## src/rtl/fetch_if.sv

```systemverilog
// Fetch-stage bus: decode/execute redirects, instruction memory port and the IF/ID register outputs.
interface fetch_if;
   logic        i_hold;
   logic        i_inst_busy;
   logic        i_data_busy;
   logic        i_dec_vld;
   logic [31:0] i_dec_pc;
   logic        i_jal;
   logic        i_jalr;
   logic [31:0] i_immediate;
   logic [31:0] i_jalr_rs1;
   logic        i_br_taken;
   logic [31:0] i_br_target;
   logic [31:0] o_imem_raddr;
   logic [31:0] i_imem_rdata;
   logic [31:0] o_pc;
   logic [31:0] o_nxt_pc;
   logic [31:0] o_inst;
   logic        o_vld;
   logic        o_flush;

   modport slave (
      input  i_hold, i_inst_busy, i_data_busy, i_dec_vld, i_dec_pc, i_jal, i_jalr,
             i_immediate, i_jalr_rs1, i_br_taken, i_br_target, i_imem_rdata,
      output o_imem_raddr, o_pc, o_nxt_pc, o_inst, o_vld, o_flush
   );

   modport master (
      output i_hold, i_inst_busy, i_data_busy, i_dec_vld, i_dec_pc, i_jal, i_jalr,
             i_immediate, i_jalr_rs1, i_br_taken, i_br_target, i_imem_rdata,
      input  o_imem_raddr, o_pc, o_nxt_pc, o_inst, o_vld, o_flush
   );
endinterface

```

## src/rtl/fetch.sv

```systemverilog
// RV32I instruction-fetch stage: PC, imem address, IF/ID register and a pending-redirect FSM
// that keeps redirects arriving during an instruction-cache miss from being lost.
module fetch #(
   parameter logic [31:0] RESET_ADDR = 32'h0000_0000
) (
   input  logic    i_clk,
   input  logic    i_rst,
   fetch_if.slave  bus
);
   typedef enum logic [1:0] {RUN, MISS, PEND} state_t;
   localparam logic [31:0] NOP = 32'h0000_0033;

   state_t      state_q, state_d;
   logic [31:0] pc_q, pc_d;
   logic [31:0] pend_q, pend_d;
   logic [31:0] ifid_pc_q, ifid_pc_d;
   logic [31:0] ifid_nxt_q, ifid_nxt_d;
   logic [31:0] ifid_inst_q, ifid_inst_d;
   logic        ifid_vld_q, ifid_vld_d;

   logic        stall, br_ok, jmp_ok, redir;
   logic [31:0] tgt, pc_plus4;

   assign stall    = bus.i_hold | bus.i_data_busy | bus.i_inst_busy;
   assign pc_plus4 = pc_q + 32'd4;

   // Jumps need decode to advance (no hold); a taken branch always wins.
   always_comb begin
      br_ok  = bus.i_br_taken & ~bus.i_data_busy;
      jmp_ok = bus.i_dec_vld & ~bus.i_hold & ~bus.i_data_busy;
      redir  = 1'b0;
      tgt    = pc_plus4;
      if (br_ok) begin
         redir = 1'b1;
         tgt   = bus.i_br_target;
      end else if (jmp_ok && bus.i_jalr) begin
         redir = 1'b1;
         tgt   = (bus.i_jalr_rs1 + bus.i_immediate) & ~32'h1;
      end else if (jmp_ok && bus.i_jal) begin
         redir = 1'b1;
         tgt   = bus.i_dec_pc + bus.i_immediate;
      end
   end

   always_comb begin
      state_d     = state_q;
      pc_d        = pc_q;
      pend_d      = pend_q;
      ifid_pc_d   = ifid_pc_q;
      ifid_nxt_d  = ifid_nxt_q;
      ifid_inst_d = ifid_inst_q;
      ifid_vld_d  = ifid_vld_q;
      if (!bus.i_data_busy) begin
         unique case (state_q)
            RUN: begin
               if (redir) begin
                  ifid_vld_d  = 1'b0;
                  ifid_inst_d = NOP;
                  if (bus.i_inst_busy) begin
                     pend_d  = tgt;
                     state_d = PEND;
                  end else begin
                     pc_d = tgt;
                  end
               end else if (bus.i_inst_busy) begin
                  if (!bus.i_hold) begin
                     ifid_vld_d  = 1'b0;
                     ifid_inst_d = NOP;
                  end
                  state_d = MISS;
               end else if (!stall) begin
                  pc_d        = pc_plus4;
                  ifid_pc_d   = pc_q;
                  ifid_nxt_d  = pc_plus4;
                  ifid_inst_d = bus.i_imem_rdata;
                  ifid_vld_d  = 1'b1;
               end
            end
            MISS: begin
               if (redir) begin
                  pend_d      = tgt;
                  state_d     = PEND;
                  ifid_vld_d  = 1'b0;
                  ifid_inst_d = NOP;
               end else if (!bus.i_inst_busy) begin
                  state_d = RUN;
                  if (!bus.i_hold) begin
                     pc_d        = pc_plus4;
                     ifid_pc_d   = pc_q;
                     ifid_nxt_d  = pc_plus4;
                     ifid_inst_d = bus.i_imem_rdata;
                     ifid_vld_d  = 1'b1;
                  end
               end else if (!bus.i_hold) begin
                  ifid_vld_d  = 1'b0;
                  ifid_inst_d = NOP;
               end
            end
            PEND: begin
               // The word returning for the old path is dropped; only the pending target survives.
               if (redir || !bus.i_hold) begin
                  ifid_vld_d  = 1'b0;
                  ifid_inst_d = NOP;
               end
               if (redir) pend_d = tgt;
               if (!bus.i_inst_busy) begin
                  pc_d    = redir ? tgt : pend_q;
                  state_d = RUN;
               end
            end
            default: state_d = RUN;
         endcase
      end
   end

   always_ff @(posedge i_clk) begin
      if (i_rst) begin
         state_q     <= RUN;
         pc_q        <= RESET_ADDR;
         pend_q      <= 32'h0;
         ifid_pc_q   <= RESET_ADDR;
         ifid_nxt_q  <= RESET_ADDR + 32'd4;
         ifid_inst_q <= NOP;
         ifid_vld_q  <= 1'b0;
      end else begin
         state_q     <= state_d;
         pc_q        <= pc_d;
         pend_q      <= pend_d;
         ifid_pc_q   <= ifid_pc_d;
         ifid_nxt_q  <= ifid_nxt_d;
         ifid_inst_q <= ifid_inst_d;
         ifid_vld_q  <= ifid_vld_d;
      end
   end

   assign bus.o_imem_raddr = pc_q;
   assign bus.o_pc         = ifid_pc_q;
   assign bus.o_nxt_pc     = ifid_nxt_q;
   assign bus.o_inst       = ifid_inst_q;
   assign bus.o_vld        = ifid_vld_q;
   assign bus.o_flush      = bus.i_br_taken & ~bus.i_data_busy & ~i_rst;
endmodule

```

## src/flat_wrapper.sv

```systemverilog
// flat-port wrapper written by rule: the top's interface ports become plain ports
module fetch_flat 
#(
   parameter logic [31:0] RESET_ADDR = 32'h0000_0000
)
  (i_clk, i_rst, bus_i_hold, bus_i_inst_busy, bus_i_data_busy, bus_i_dec_vld, bus_i_dec_pc, bus_i_jal, bus_i_jalr, bus_i_immediate, bus_i_jalr_rs1, bus_i_br_taken, bus_i_br_target, bus_i_imem_rdata, bus_o_imem_raddr, bus_o_pc, bus_o_nxt_pc, bus_o_inst, bus_o_vld, bus_o_flush);
  fetch_if bus_i ();
  input  logic i_clk;
  input  logic i_rst;
  input wire logic [$bits(bus_i.i_hold)-1:0] bus_i_hold;
  input wire logic [$bits(bus_i.i_inst_busy)-1:0] bus_i_inst_busy;
  input wire logic [$bits(bus_i.i_data_busy)-1:0] bus_i_data_busy;
  input wire logic [$bits(bus_i.i_dec_vld)-1:0] bus_i_dec_vld;
  input wire logic [$bits(bus_i.i_dec_pc)-1:0] bus_i_dec_pc;
  input wire logic [$bits(bus_i.i_jal)-1:0] bus_i_jal;
  input wire logic [$bits(bus_i.i_jalr)-1:0] bus_i_jalr;
  input wire logic [$bits(bus_i.i_immediate)-1:0] bus_i_immediate;
  input wire logic [$bits(bus_i.i_jalr_rs1)-1:0] bus_i_jalr_rs1;
  input wire logic [$bits(bus_i.i_br_taken)-1:0] bus_i_br_taken;
  input wire logic [$bits(bus_i.i_br_target)-1:0] bus_i_br_target;
  input wire logic [$bits(bus_i.i_imem_rdata)-1:0] bus_i_imem_rdata;
  output wire logic [$bits(bus_i.o_imem_raddr)-1:0] bus_o_imem_raddr;
  output wire logic [$bits(bus_i.o_pc)-1:0] bus_o_pc;
  output wire logic [$bits(bus_i.o_nxt_pc)-1:0] bus_o_nxt_pc;
  output wire logic [$bits(bus_i.o_inst)-1:0] bus_o_inst;
  output wire logic [$bits(bus_i.o_vld)-1:0] bus_o_vld;
  output wire logic [$bits(bus_i.o_flush)-1:0] bus_o_flush;
  assign bus_i.i_hold = bus_i_hold;
  assign bus_i.i_inst_busy = bus_i_inst_busy;
  assign bus_i.i_data_busy = bus_i_data_busy;
  assign bus_i.i_dec_vld = bus_i_dec_vld;
  assign bus_i.i_dec_pc = bus_i_dec_pc;
  assign bus_i.i_jal = bus_i_jal;
  assign bus_i.i_jalr = bus_i_jalr;
  assign bus_i.i_immediate = bus_i_immediate;
  assign bus_i.i_jalr_rs1 = bus_i_jalr_rs1;
  assign bus_i.i_br_taken = bus_i_br_taken;
  assign bus_i.i_br_target = bus_i_br_target;
  assign bus_i.i_imem_rdata = bus_i_imem_rdata;
  assign bus_o_imem_raddr = bus_i.o_imem_raddr;
  assign bus_o_pc = bus_i.o_pc;
  assign bus_o_nxt_pc = bus_i.o_nxt_pc;
  assign bus_o_inst = bus_i.o_inst;
  assign bus_o_vld = bus_i.o_vld;
  assign bus_o_flush = bus_i.o_flush;
  fetch #(.RESET_ADDR(RESET_ADDR)) u_core (.i_clk(i_clk), .i_rst(i_rst), .bus(bus_i));
endmodule
```

## config.mk

```make
export PLATFORM = ihp-sg13g2
export DESIGN_NAME = fetch_flat
export DESIGN_NICKNAME = d
export VERILOG_FILES = /design/src/rtl/fetch_if.sv /design/src/rtl/fetch.sv /design/src/flat_wrapper.sv
export SDC_FILE = /design/constraint.sdc
export NUM_CORES = 1
export LEC_CHECK = 0
export BUFFER_PORTS_ARGS = -buffer_cell sg13g2_buf_2
export CAP_MARGIN = 20
export CORE_UTILIZATION = 57
export CTS_CLUSTER_SIZE = 5
export DETAILED_ROUTE_END_ITERATION = 16
export PLACE_DENSITY = 0.93
export SLEW_MARGIN = 15
export SYNTH_ARGS = -nofsm -noshare
export SYNTH_HDL_FRONTEND = slang
export SYNTH_SLANG_ARGS = --single-unit
```

## constraint.sdc

```tcl
create_clock -name i_clk -period 3.5 [get_ports i_clk]
set_input_delay 0.875 -clock i_clk [delete_from_list [all_inputs] [get_ports i_clk]]
set_output_delay 0.875 -clock i_clk [all_outputs]
set_load 0.02 [all_outputs]
```

==> results summary, run 1 <==
The run finished, with violations left. The checks that failed: max-fanout violations. The final worst clock skew is 6.92 ps.

The required time reported for the critical path endpoint came out at about 3700 ps. 0 antenna diodes ended up in the layout. The clock period minus worst slack is 2910 ps. The total of hold buffers inserted after clock tree synthesis is 0.

In the final layout, the share of cells above drive strength 1 is 0.167. The number of max-fanout violations in the final report is 1. For this design the static power due to leakage is between 900 and 1000 nW.

The relative area change from synthesis to final layout is 18.4%. The commonest register cell after synthesis is sg13g2_dfrbpq_1. The share of synthesized area occupied by flip-flops and latches came out at 0.339. The via count is between 10000 and 15000.

The floorplan step defined a die boundary enclosing 56200 µm². The wire length on Metal2 came out at 29.1 mm. The area fraction of the dominant cell type after synthesis is 0.339.

The summed instance area of the synthesized netlist came out at between 20000 and 25000 µm². The via count of the first global-routing pass is between 10000 and 15000. In the detailed route, the total length drawn on Metal3 is approximately 29 mm. For this run, design rule violations remaining after detail routing come to 0. The mean number of vias per cell is 6.46. The total of cells resized after clock tree synthesis came out at 0. The number of buffers added on ports is 298. The region available for standard cell placement spans 40400 µm². On the worst path, the slowest cell contributes a delay of 240 ps. The number of nets at the end of the flow is 2367. The design draws 5.47 mW. By count the netlist is led by sg13g2_nor2_1, sg13g2_nand2_1, sg13g2_a21oi_1. The aggregate global routing overflow is 0.

The critical path in this run is classified as in -> reg. The largest individual stage delay along the critical path comes from the cell sg13g2_nand2_1. For this run, the total global-route usage over all layers was measured as 0.144.

The number of levels in the clock H-tree came out at 5. The summed area of non-filler cells in the final layout is 27500 µm². Entering global routing, the biggest net connects 17 pins. The complex-gate fraction of the synthesized area came to 0.218. The worst setup path is captured at a register. The tree is rooted in a sg13g2_buf_8. The initial antenna violation count is 0. Detailed routing placed a total of 5.28 mm of wire on Metal4.

The total count of max-transition violations in the final report was 0. The relative max-transition margin is 0.743. Measured against the total synthesized area, the mux share comes to 0.00624. The number of buffers inserted by post-CTS setup repair came out at 0. The worst setup margin is 594 ps. The count of state elements after synthesis is 161.

The die boundary height is 237 µm. The maximum count of clock buffers along a single path came out at 3. The timing-limited maximum frequency came out at 344 MHz. The setup TNS came out at 0 ps. TritonCTS built the clock tree. CTS saw 161 sinks. The xor and xnor area share after synthesis came out at 0.0880. The buffer and inverter count on the worst path came out at 4. In the post-synthesis netlist, the biggest area contributors are sg13g2_dfrbpq_1, sg13g2_a21oi_1, sg13g2_nor2_1, sg13g2_nand2_1, sg13g2_o21ai_1. IR analysis of the VDD net gives a maximum drop of 4.84 mV. In this run the remaining antenna-violating nets after routing total 0. The worst-margin pin slew came out at 643 ps. The average wire length per cell after detail routing is 28.9 µm. Setup repair after global routing left no endpoint under its margin. The final number of setup-violating endpoints is 0. For this design the ratio of total power to cell area is ~200 nW/µm². The gate count of the mapped netlist came out at ~1800.

The most common cell in the synthesized netlist is sg13g2_nor2_1. The worst setup path is launched from an input port. Prior to clock tree synthesis, the placed netlist has a worst setup slack of 301 ps.

The number of ports placed on the die boundary came out at 299. Of the total synthesized cell area, the portion taken by AND, OR, NAND and NOR gates is 0.245. The placer's final routability congestion estimate came out at ~0.57. The detailed-placement wirelength estimate is 51.5 mm.

The die span in x came out at 237 µm. The standard-cell row count is between 50 and 60. STA puts the critical path data arrival time at 3140 ps. The clock latency at the later pin of the worst-skew pair came out at 370 ps. The wire length of the first global-routing pass came out at 94.6 mm.

After synthesis, the netlist uses 37 different library cells. After synthesis, the largest family of logic cells by area is simple AND/OR/NAND/NOR gates. The initial core utilization is 0.576. The number of iterations in the first detailed-routing pass came out at 5.

The routed wire length came out at 63.5 mm. The largest fanout on the critical path is 8. Broken down by cell family, the worst path's largest delay share belongs to simple AND/OR/NAND/NOR gates. Of all cell types, the one taking the most synthesized area is sg13g2_dfrbpq_1.

The detailed router finished its first iteration with about 1300 violations. The share of the clock period used by the worst path after layout came out at 0.830. The path class of the lowest-slack min-delay path is reg -> reg. The number of maximum-capacitance constraint violations came out at 0. The well-tap cell count is 0. After clock tree synthesis, the clock-pin slew on the worst setup and hold paths is around 30 ps. The count of yosys warnings during synthesis is 1. The signal on the critical path passes through buf_2 -> nor2_1 -> and2_1 -> nand2_1 -> nand2_1 -> nor2_1 -> nor2_1 -> a21o_1 -> nand2_1 -> buf_1 -> buf_1 -> a221oi_1 -> a21oi_1 -> inv_1 -> a21oi_1.

The CTS buffer count came out at ~50. The area of placed instances came out at 26000 µm². Averaged over all synthesized cells, the footprint is 13.0 µm². The hold violation count in the final report came out at 0.
power by group:
part           internal (mW)  total [mW]  switching [mW]
Sequential              2.57        2.62          0.0477
Combinational          0.322       0.875           0.553
Clock                   1.35        1.98           0.623
logic make-up after synthesis:
logic type	Yosys count
xor gates and xnor gates	141
AOI/OAI and AO/OA	499
DFF	161
other	1
buffers and inverters	290
and+or+nand+nor	685
muxes	8
per-layer routing:
layer   part of all wire  vias up  track usage
Metal1                 -     6809            -
Metal2              0.46     6540        0.354
Metal3              0.46      819        0.228
Metal4             0.083       23      0.00705
Metal5            0.0029        -     0.000749
cell usage in the layout, fill, tap and decap left out, types with 33 or more instances in the layout:
master	n
sg13g2_nand3_1	41
sg13g2_a221oi_1	57
sg13g2_dfrbpq_1	161
sg13g2_xnor2_1	100
sg13g2_nor2_1	228
sg13g2_tiehi	161
sg13g2_xor2_1	41
sg13g2_nand2_1	204
sg13g2_buf_2	302
sg13g2_o21ai_1	161
sg13g2_buf_1	130
sg13g2_and2_1	35
sg13g2_a21o_1	35
sg13g2_nor3_1	61
sg13g2_buf_8	33
sg13g2_inv_1	61
sg13g2_a21oi_1	185
sg13g2_a22oi_1	59
tightest hold or removal path: cells and delay by family, from the launching register on:
kind,cells,cell delay (ps)
DFF,1,170
AOI/OAI and AO/OA,1,50
and+or+nand+nor,1,30
registers in the layout, summed over array words and instances, names as in the netlist:
name                     cells
u_core.bus.o_imem_raddr     32
u_core.bus.o_inst           32
u_core.bus.o_nxt_pc         32
u_core.bus.o_pc             30
u_core.bus.o_vld             1
u_core.pend_q               32
u_core.state_q               2
path summary, 6_finish.rpt:
kind / start / end / slack [ps] / depth (start not counted)
hold reg to reg: u_core.bus.o_pc[18]$_SDFFE_PP0P_ / u_core.bus.o_pc[18]$_SDFFE_PP0P_ / 290 / 2
setup / recovery: bus_i_hold / u_core.bus.o_imem_raddr[26]$_SDFFE_PP0P_ / 590 / 15
setup reg to reg: u_core.bus.o_imem_raddr[3]$_SDFFE_PP0P_ / u_core.pend_q[30]$_SDFFE_PP0P_ / 620 / 13
hold / removal: u_core.bus.o_pc[18]$_SDFFE_PP0P_ / u_core.bus.o_pc[18]$_SDFFE_PP0P_ / 290 / 2
final cells by class:
type / count / area [µm²]
Clock buffer: 49 / 1500
Sequential cell: 161 / 7890
Fill cell: 1987 / 12800
Multi-Input combinational cell: 1333 / 13000
Clock inverter: 1 / 5.44
Tie cell: 161 / 1170
Timing Repair Buffer: 432 / 3680
Inverter: 60 / 327
through the flow:
stage	util	hold WS, ps	cells
after floorplan	-	267	1945
after global placement	0.645	284	2147
after detailed placement	0.645	290	2147
after CTS	0.682	299	2197
after global routing	0.682	314	2197
final	0.682	295	2197
Note: power is estimated with default switching activity, not from simulation.
==> run 2, diff against run 1 <==
==> constraint.sdc (replaced) <==
create_clock -name i_clk -period 2.8 [get_ports i_clk]
set_input_delay 0.7 -clock i_clk [delete_from_list [all_inputs] [get_ports i_clk]]
set_output_delay 0.7 -clock i_clk [all_outputs]
set_load 0.02 [all_outputs]
==> run 2 against run 1 <==
The flow still finishes with violations (max-fanout violations). Sequential cell count is the same. Final area grew 1.6%. Global-route usage is essentially flat. Final cell count grew 2.5%. Via count grew 0.96%. Utilization grew 1.1 points. Critical path type unchanged.
==> results summary, run 2 (synthesized netlist as in run 1, its figures left out) <==
The number of ports placed on the die boundary is about 300. Of the cells placed in the final design, the portion with a size suffix greater than 1 is 0.167. The number of maximum-capacitance constraint violations is 0. The final worst clock skew came out at 5.28 ps. The hold violation count in the final report was 0. The hold path depth is 2. The maximum count of clock buffers along a single path came out at 3.

The total count of max-transition violations in the final report came out at 0. The first global-routing pass estimated 94.7 mm of wire. The tree is rooted in a sg13g2_buf_8. The routed wire length is 63.5 mm.

Hold repair after CTS inserted 0 buffers. The maximum VDD drop came out at 5.25 mV. The startpoint identified for the worst register-to-register timing path is u_core.bus.o_imem_raddr[5]$_SDFFE_PP0P_. Once detail routing completed, the nets flagged for antenna violations numbered 0. The largest net degree at the start of global routing is 17.

Setup repair after global routing left no endpoint under its margin. The final number of setup-violating endpoints came out at 0. The library cells used most frequently in the layout, excluding fill and tap cells, are sg13g2_buf_2, sg13g2_nor2_1, sg13g2_nand2_1. The layout has 1923 filler cells. The core outline area came out at just over 40000 µm². The die covers between 50000 and 60000 µm². The DRC violation count after routing is 0. The initial antenna violation count is 0. The number of buffers inserted by post-CTS setup repair is 0. The clock tree synthesis step divided the H-tree into 5 levels. Relative to the synthesized area, the layout overhead comes to 20.3%. The placer's final routability congestion estimate came out at 0.594. The design received a total of 0 well taps at floorplan.

The slowest stage cell on the critical path is sg13g2_a221oi_1. The aggregate global routing overflow is 0. The critical path goes through buf_2 -> xnor2_1 -> nor3_2 -> a221oi_1 -> nor4_2 -> and2_1 -> nand3_1 -> a221oi_1 -> a221oi_1 -> nand2b_2 -> xnor2_1 -> a221oi_1 -> a21oi_1 -> nor2_1. The clock latency at the later pin of the worst-skew pair came out at roughly 360 ps.

The total routing usage reported by global routing is 0.144. In this run the worst hold path is classified as reg -> reg. The data arrival at the endpoint of the critical path is 2810 ps. The via count is 14300. The worst-margin pin slew came out at 569 ps. In the routed layout, each cell is associated on average with a via count of 6.36. The total of cells resized after clock tree synthesis came out at 0. After clock tree synthesis, the clock-pin slew on the worst setup and hold paths is roughly 20 ps.

The setup slack on the worst flop-to-flop path is 260 ps. The worst hold path terminates at u_core.pend_q[27]$_SDFFE_PP0P_. TritonCTS built the clock tree. The number of iterations in the first detailed-routing pass is 5. After detailed routing, the average wire length per cell comes to 28.2 µm. The initial core utilization came out at 0.576. The count of inserted antenna diode cells is 0. The final reports fail on max-fanout violations. The number of nets at the end of the flow is 2422. The via count of the first global-routing pass is 13500. The floorplan has 53 rows.

The floorplan step set the die height to between 200 and 250 µm. The power density over cell area came out at 245 nW/µm². The largest fanout on the critical path is 7. The required time reported for the critical path endpoint came out at 3030 ps. The detailed-placement wirelength estimate came out at 52.1 mm.

The most critical setup path has its startpoint at bus_i_immediate[14]. The biggest cell delay along the critical path came out at 260 ps. The number of buffers added on ports is 298. The setup TNS came out at 0 ps. The CTS buffer count came out at 49. The most numerous cell type found on the critical path is sg13g2_a221oi_1.

The number of cells on the worst reg-to-reg path is 13. Subtracting the final worst setup slack from the clock period gives approximately 2600 ps. The share of the clock period used by the worst path after layout is 0.920. The worst hold path begins at u_core.pend_q[27]$_SDFFE_PP0P_. The detailed router finished its first iteration with 1307 violations. The number of sinks on the clock net came out at approximately 160. The timing-limited maximum frequency came out at 388 MHz. The die span in x came out at 237 µm.

The final cell utilization of the core came out at 0.693. The critical path is of the in -> reg type. In this run the static leakage power is 952 nW.

The run finished, with violations left. The terminus of the critical flop-to-flop path is u_core.pend_q[30]$_SDFFE_PP0P_. STA classifies the critical path endpoint as a register. Leaving out fill and tap cells, the most frequent cell in the layout is sg13g2_buf_2. The number of max-fanout violations in the final report is 1. The relative max-transition margin is 0.773.

The critical path startpoint category is an input port.
run 2: cell types whose count changed in the layout (fill, tap and decap cells not counted):
cell / change
sg13g2_buf_2: +5
sg13g2_buf_8: +1
sg13g2_buf_1: +47
sg13g2_buf_4: +2
run 2: worst max-delay path by stage:
stage / to / cells after the start
after global routing: u_core.bus.o_imem_raddr[22]$_SDFFE_PP0P_ / 14
after CTS: u_core.bus.o_imem_raddr[30]$_SDFFE_PP0P_ / 13
after global placement: u_core.bus.o_imem_raddr[22]$_SDFFE_PP0P_ / 16
final: u_core.bus.o_imem_raddr[22]$_SDFFE_PP0P_ / 14
after floorplan: u_core.pend_q[30]$_SDFFE_PP0P_ / 16
after detailed placement: u_core.bus.o_imem_raddr[22]$_SDFFE_PP0P_ / 14
run 2: final cells by class:
| class | count | area (µm²) | area share |
|---|---|---|---|
| multi-input cells | 1333 | 13000 | 0.463 |
| flip-flops and latches | 161 | 7890 | 0.282 |
| repair buffers | 487 | 4120 | 0.147 |
| clock buffers | 49 | 1500 | 0.0538 |
| tie cells | 161 | 1170 | 0.0418 |
| inverters | 60 | 327 | 0.0117 |
| clock inverters | 1 | 5.44 | 0.000195 |
run 2: worst max-delay path: cells and delay by family:
kind	cells	cell delay (ps)
xor+xnor	2	250
buf+inv	1	100
simple gates	6	900
compound gates	5	860
run 2: layer usage:
layer,GRT usage,routed length [µm],vias up
Metal4,0.00635,5140,20
Metal5,0,116,-
Metal1,-,-,6928
Metal3,0.228,28900,866
Metal2,0.355,29300,6513
run 2: power by group:
group | total [mW] | switching [mW] | internal (mW)
combinational | 1.12 | 0.697 | 0.423
clock | 2.48 | 0.782 | 1.69
sequential | 3.27 | 0.0543 | 3.21
total | 6.86 | 1.53 | 5.33
run 2: metrics by stage:
step	setup slack, ps	cell area, µm²	total power [mW]	std cells	hold slack, ps
after CTS	283	28000	6.83	2252	291
after global placement	82.5	26500	4.33	2202	287
final	224	28000	6.86	2252	294
after floorplan	196	24400	4.05	1945	267
after global routing	69.2	28000	7.07	2252	310
after detailed placement	-45.3	26500	4.37	2202	285
==> run 3, diff against run 2 <==
--- a/config.mk
+++ b/config.mk
@@ -7,7 +7,9 @@
 export LEC_CHECK = 0
 export BUFFER_PORTS_ARGS = -buffer_cell sg13g2_buf_2
 export CAP_MARGIN = 20
-export CORE_UTILIZATION = 57
+export CELL_PAD_IN_SITES_DETAIL_PLACEMENT = 1
+export CELL_PAD_IN_SITES_GLOBAL_PLACEMENT = 1
+export CORE_UTILIZATION = 43
 export CTS_CLUSTER_SIZE = 5
 export DETAILED_ROUTE_END_ITERATION = 16
 export PLACE_DENSITY = 0.93
==> run 3 against run 2 <==
The flow still finishes with violations (max-fanout violations). Register-to-register slack worse by 100 ps. Combinational power up 4%. Maximum frequency decreased by 2.5%. Power grew 0.60%. Hold slack better by 1.8 ps. Clock skew rose by 6.5 ps. Sequential share of layout area decreased by 0.34 points. Non-clock buffer count increased by 43. Sequential power about the same. Final cell count rose by 1.9%. Via count is 2.5% lower. Critical path depth unchanged. Critical path type is now reg -> reg. Largest cell class unchanged. Largest power group unchanged.
==> results summary, run 3 (synthesized netlist as in run 1, its figures left out) <==
The total leakage power is 1460 nW. The timing-limited maximum frequency came out at roughly 380 MHz. The mean number of vias per cell came out at around 6.1.

On the final layout, the worst clock skew is 11.8 ps. The via count of the first global-routing pass is 14400. The worst setup path is captured at a register. The relative area change from synthesis to final layout came out at 21.7%. The most common cell after layout, fill and taps aside is sg13g2_buf_2. The standard-cell row count came out at 61.

IR analysis of the VDD net gives a maximum drop of 3.79 mV. The pre-antenna-repair detailed-routing pass consisted of 6 iterations. The placer's final routability congestion estimate came out at 0.600. The largest net degree at the start of global routing came out at 17. Clock latency on the worst-skew pair, taken at its later pin, is 380 ps. Clock tree synthesis inserted a total of 49 buffers.

The critical path startpoint category is a register. The critical path startpoint is u_core.bus.o_imem_raddr[5]$_SDFFE_PP0P_. The final reports fail on max-fanout violations. The fraction of final layout cells with drive strength greater than 1 is 0.168. The count of inserted antenna diode cells came out at 0. The final layout contains routed wiring with a total length of 70.2 mm. The worst-margin pin slew came out at 544 ps.

After clock tree synthesis, the flow added hold-fix buffers numbering 0. From left edge to right edge, the die measures about 270 µm. Global routing finished with a remaining overflow of 0. At the placement stage, the worst setup path has a slack of -172 ps. The required time reported for the critical path endpoint is 3040 ps. The relative max-transition margin is 0.783. The largest fanout on the critical path is 5. TritonCTS built the clock tree. The total routing usage reported by global routing is 0.126. The class of the most critical setup path is reg -> reg. The number of buffers inserted by post-CTS setup repair came out at 0. The initial antenna violation count came out at 0. The final number of setup-violating endpoints came out at 0.

The number of levels in the clock H-tree is 5. The flow ran to the end, but the final reports show violations. The path class of the lowest-slack min-delay path is reg -> reg. The tree is rooted in a sg13g2_buf_8. The core outline area is 53600 µm². Detailed placement finished with a half-perimeter wire length of 58.3 mm. The wire length of the first global-routing pass is about 110 mm. The number of maximum-capacitance constraint violations is 0.

The total of cells resized after clock tree synthesis came out at 0. The library cells used most frequently in the layout, excluding fill and tap cells, are sg13g2_buf_2, sg13g2_nor2_1, sg13g2_buf_1. For this block, the via count after detailed routing is about 14000. After detailed routing, the average wire length per cell comes to approximately 31 µm. The number of sinks on the clock net is 161. The detail route stage leaves a number of antenna-violating nets equal to 0.

Setup repair after global routing left no endpoint under its margin. The number of max-fanout violations in the final report is 1. Data arrives at the worst endpoint at 2890 ps. The number of buffers added on ports came out at 298. The total count of max-transition violations in the final report came to 0. The first routing iteration left 841 violations. The overall power of the completed layout is 6.91 mW. After filler insertion, the fill cell instance count of the layout stands at about 4000. The worst hold slack is roughly 300 ps. The clock period minus worst slack came out at 2640 ps.

From bottom edge to top edge, the die measures approximately 270 µm. After routing the design area is ~28000 µm². The DRC violation count after routing came out at 0. In this run the cell area measured after placement is between 20000 and 30000 µm². The worst setup margin came out at 158 ps. The hold violation count in the final report is 0. For this design the ratio of total power to cell area is roughly 240 nW/µm². The share of the clock period used by the worst path after layout came out at 0.944. The die covers 71600 µm².

For this floorplan the total number of well-tap instances is 0. The clock-pin slew on the worst setup and hold paths came out at ~30 ps. The number of nets at the end of the flow is ~2500.

The initial utilization of the core area, before any placement, comes to 0.434. In this run the deepest clock path goes through 3 buffers. The number of ports placed on the die boundary came out at 299. The worst hold path begins at u_core.bus.o_pc[5]$_SDFFE_PP0P_.

The origin of the critical flop-to-flop path is u_core.bus.o_imem_raddr[5]$_SDFFE_PP0P_.
run 3: cell count changes in the layout (fill, tap and decap cells not counted):
cell | previous run | this run
sg13g2_buf_8 | 34 | 35
sg13g2_buf_1 | 177 | 210
sg13g2_buf_4 | 2 | 1
sg13g2_buf_2 | 307 | 317
run 3: path summary, 6_finish.rpt:
path | endpoint | cells past startpoint | slack, ps
max | u_core.pend_q[30]$_SDFFE_PP0P_ | 14 | 160
min | u_core.bus.o_pc[5]$_SDFFE_PP0P_ | 2 | 300
max reg2reg | u_core.pend_q[30]$_SDFFE_PP0P_ | 14 | 160
min reg2reg | u_core.bus.o_pc[5]$_SDFFE_PP0P_ | 2 | 300
run 3: per-stage QoR:
stage	util	setup TNS, ps	instances
floorplan	-	0	1945
global placement	0.500	-80.0	2242
detailed placement	0.500	-628	2242
CTS	0.528	0	2292
global route	0.529	0	2295
finish	0.529	0	2295
run 3: final cells by class:
class | instances | area (µm²) | area share
clock buffers | 49 | 1500 | 0.0531
clock inverters | 1 | 5.44 | 0.000192
inverters | 60 | 327 | 0.0115
multi-input cells | 1333 | 13000 | 0.458
flip-flops and latches | 161 | 7890 | 0.279
tie cells | 161 | 1170 | 0.0413
repair buffers | 530 | 4460 | 0.158
run 3: layer usage:
layer,global-route usage,vias up,routed length [µm]
Metal1,-,7011,-
Metal5,0,-,32
Metal3,0.204,383,32300
Metal2,0.309,6574,35400
Metal4,0.00162,2,2490
run 3: worst max-delay path, cell delays in order, from the launching register on:
cell and delay [ps]:
sg13g2_dfrbpq_1 250, sg13g2_nand4_1 210, sg13g2_nor4_2 260, sg13g2_nand4_1 200
sg13g2_buf_1 160, sg13g2_nor4_2 280, sg13g2_and3_1 260, sg13g2_nand2_2 80
sg13g2_xnor2_1 150, sg13g2_a221oi_1 190, sg13g2_o21ai_1 90, sg13g2_nor4_2 100
sg13g2_a22oi_1 160, sg13g2_nand2_1 80, sg13g2_a21oi_2 60
run 3: where the power goes:
group,internal [mW],switching (mW),total [mW]
Clock,1.69,0.772,2.47
Sequential,3.21,0.0579,3.27
Combinational,0.439,0.727,1.17
Total,5.35,1.56,6.91
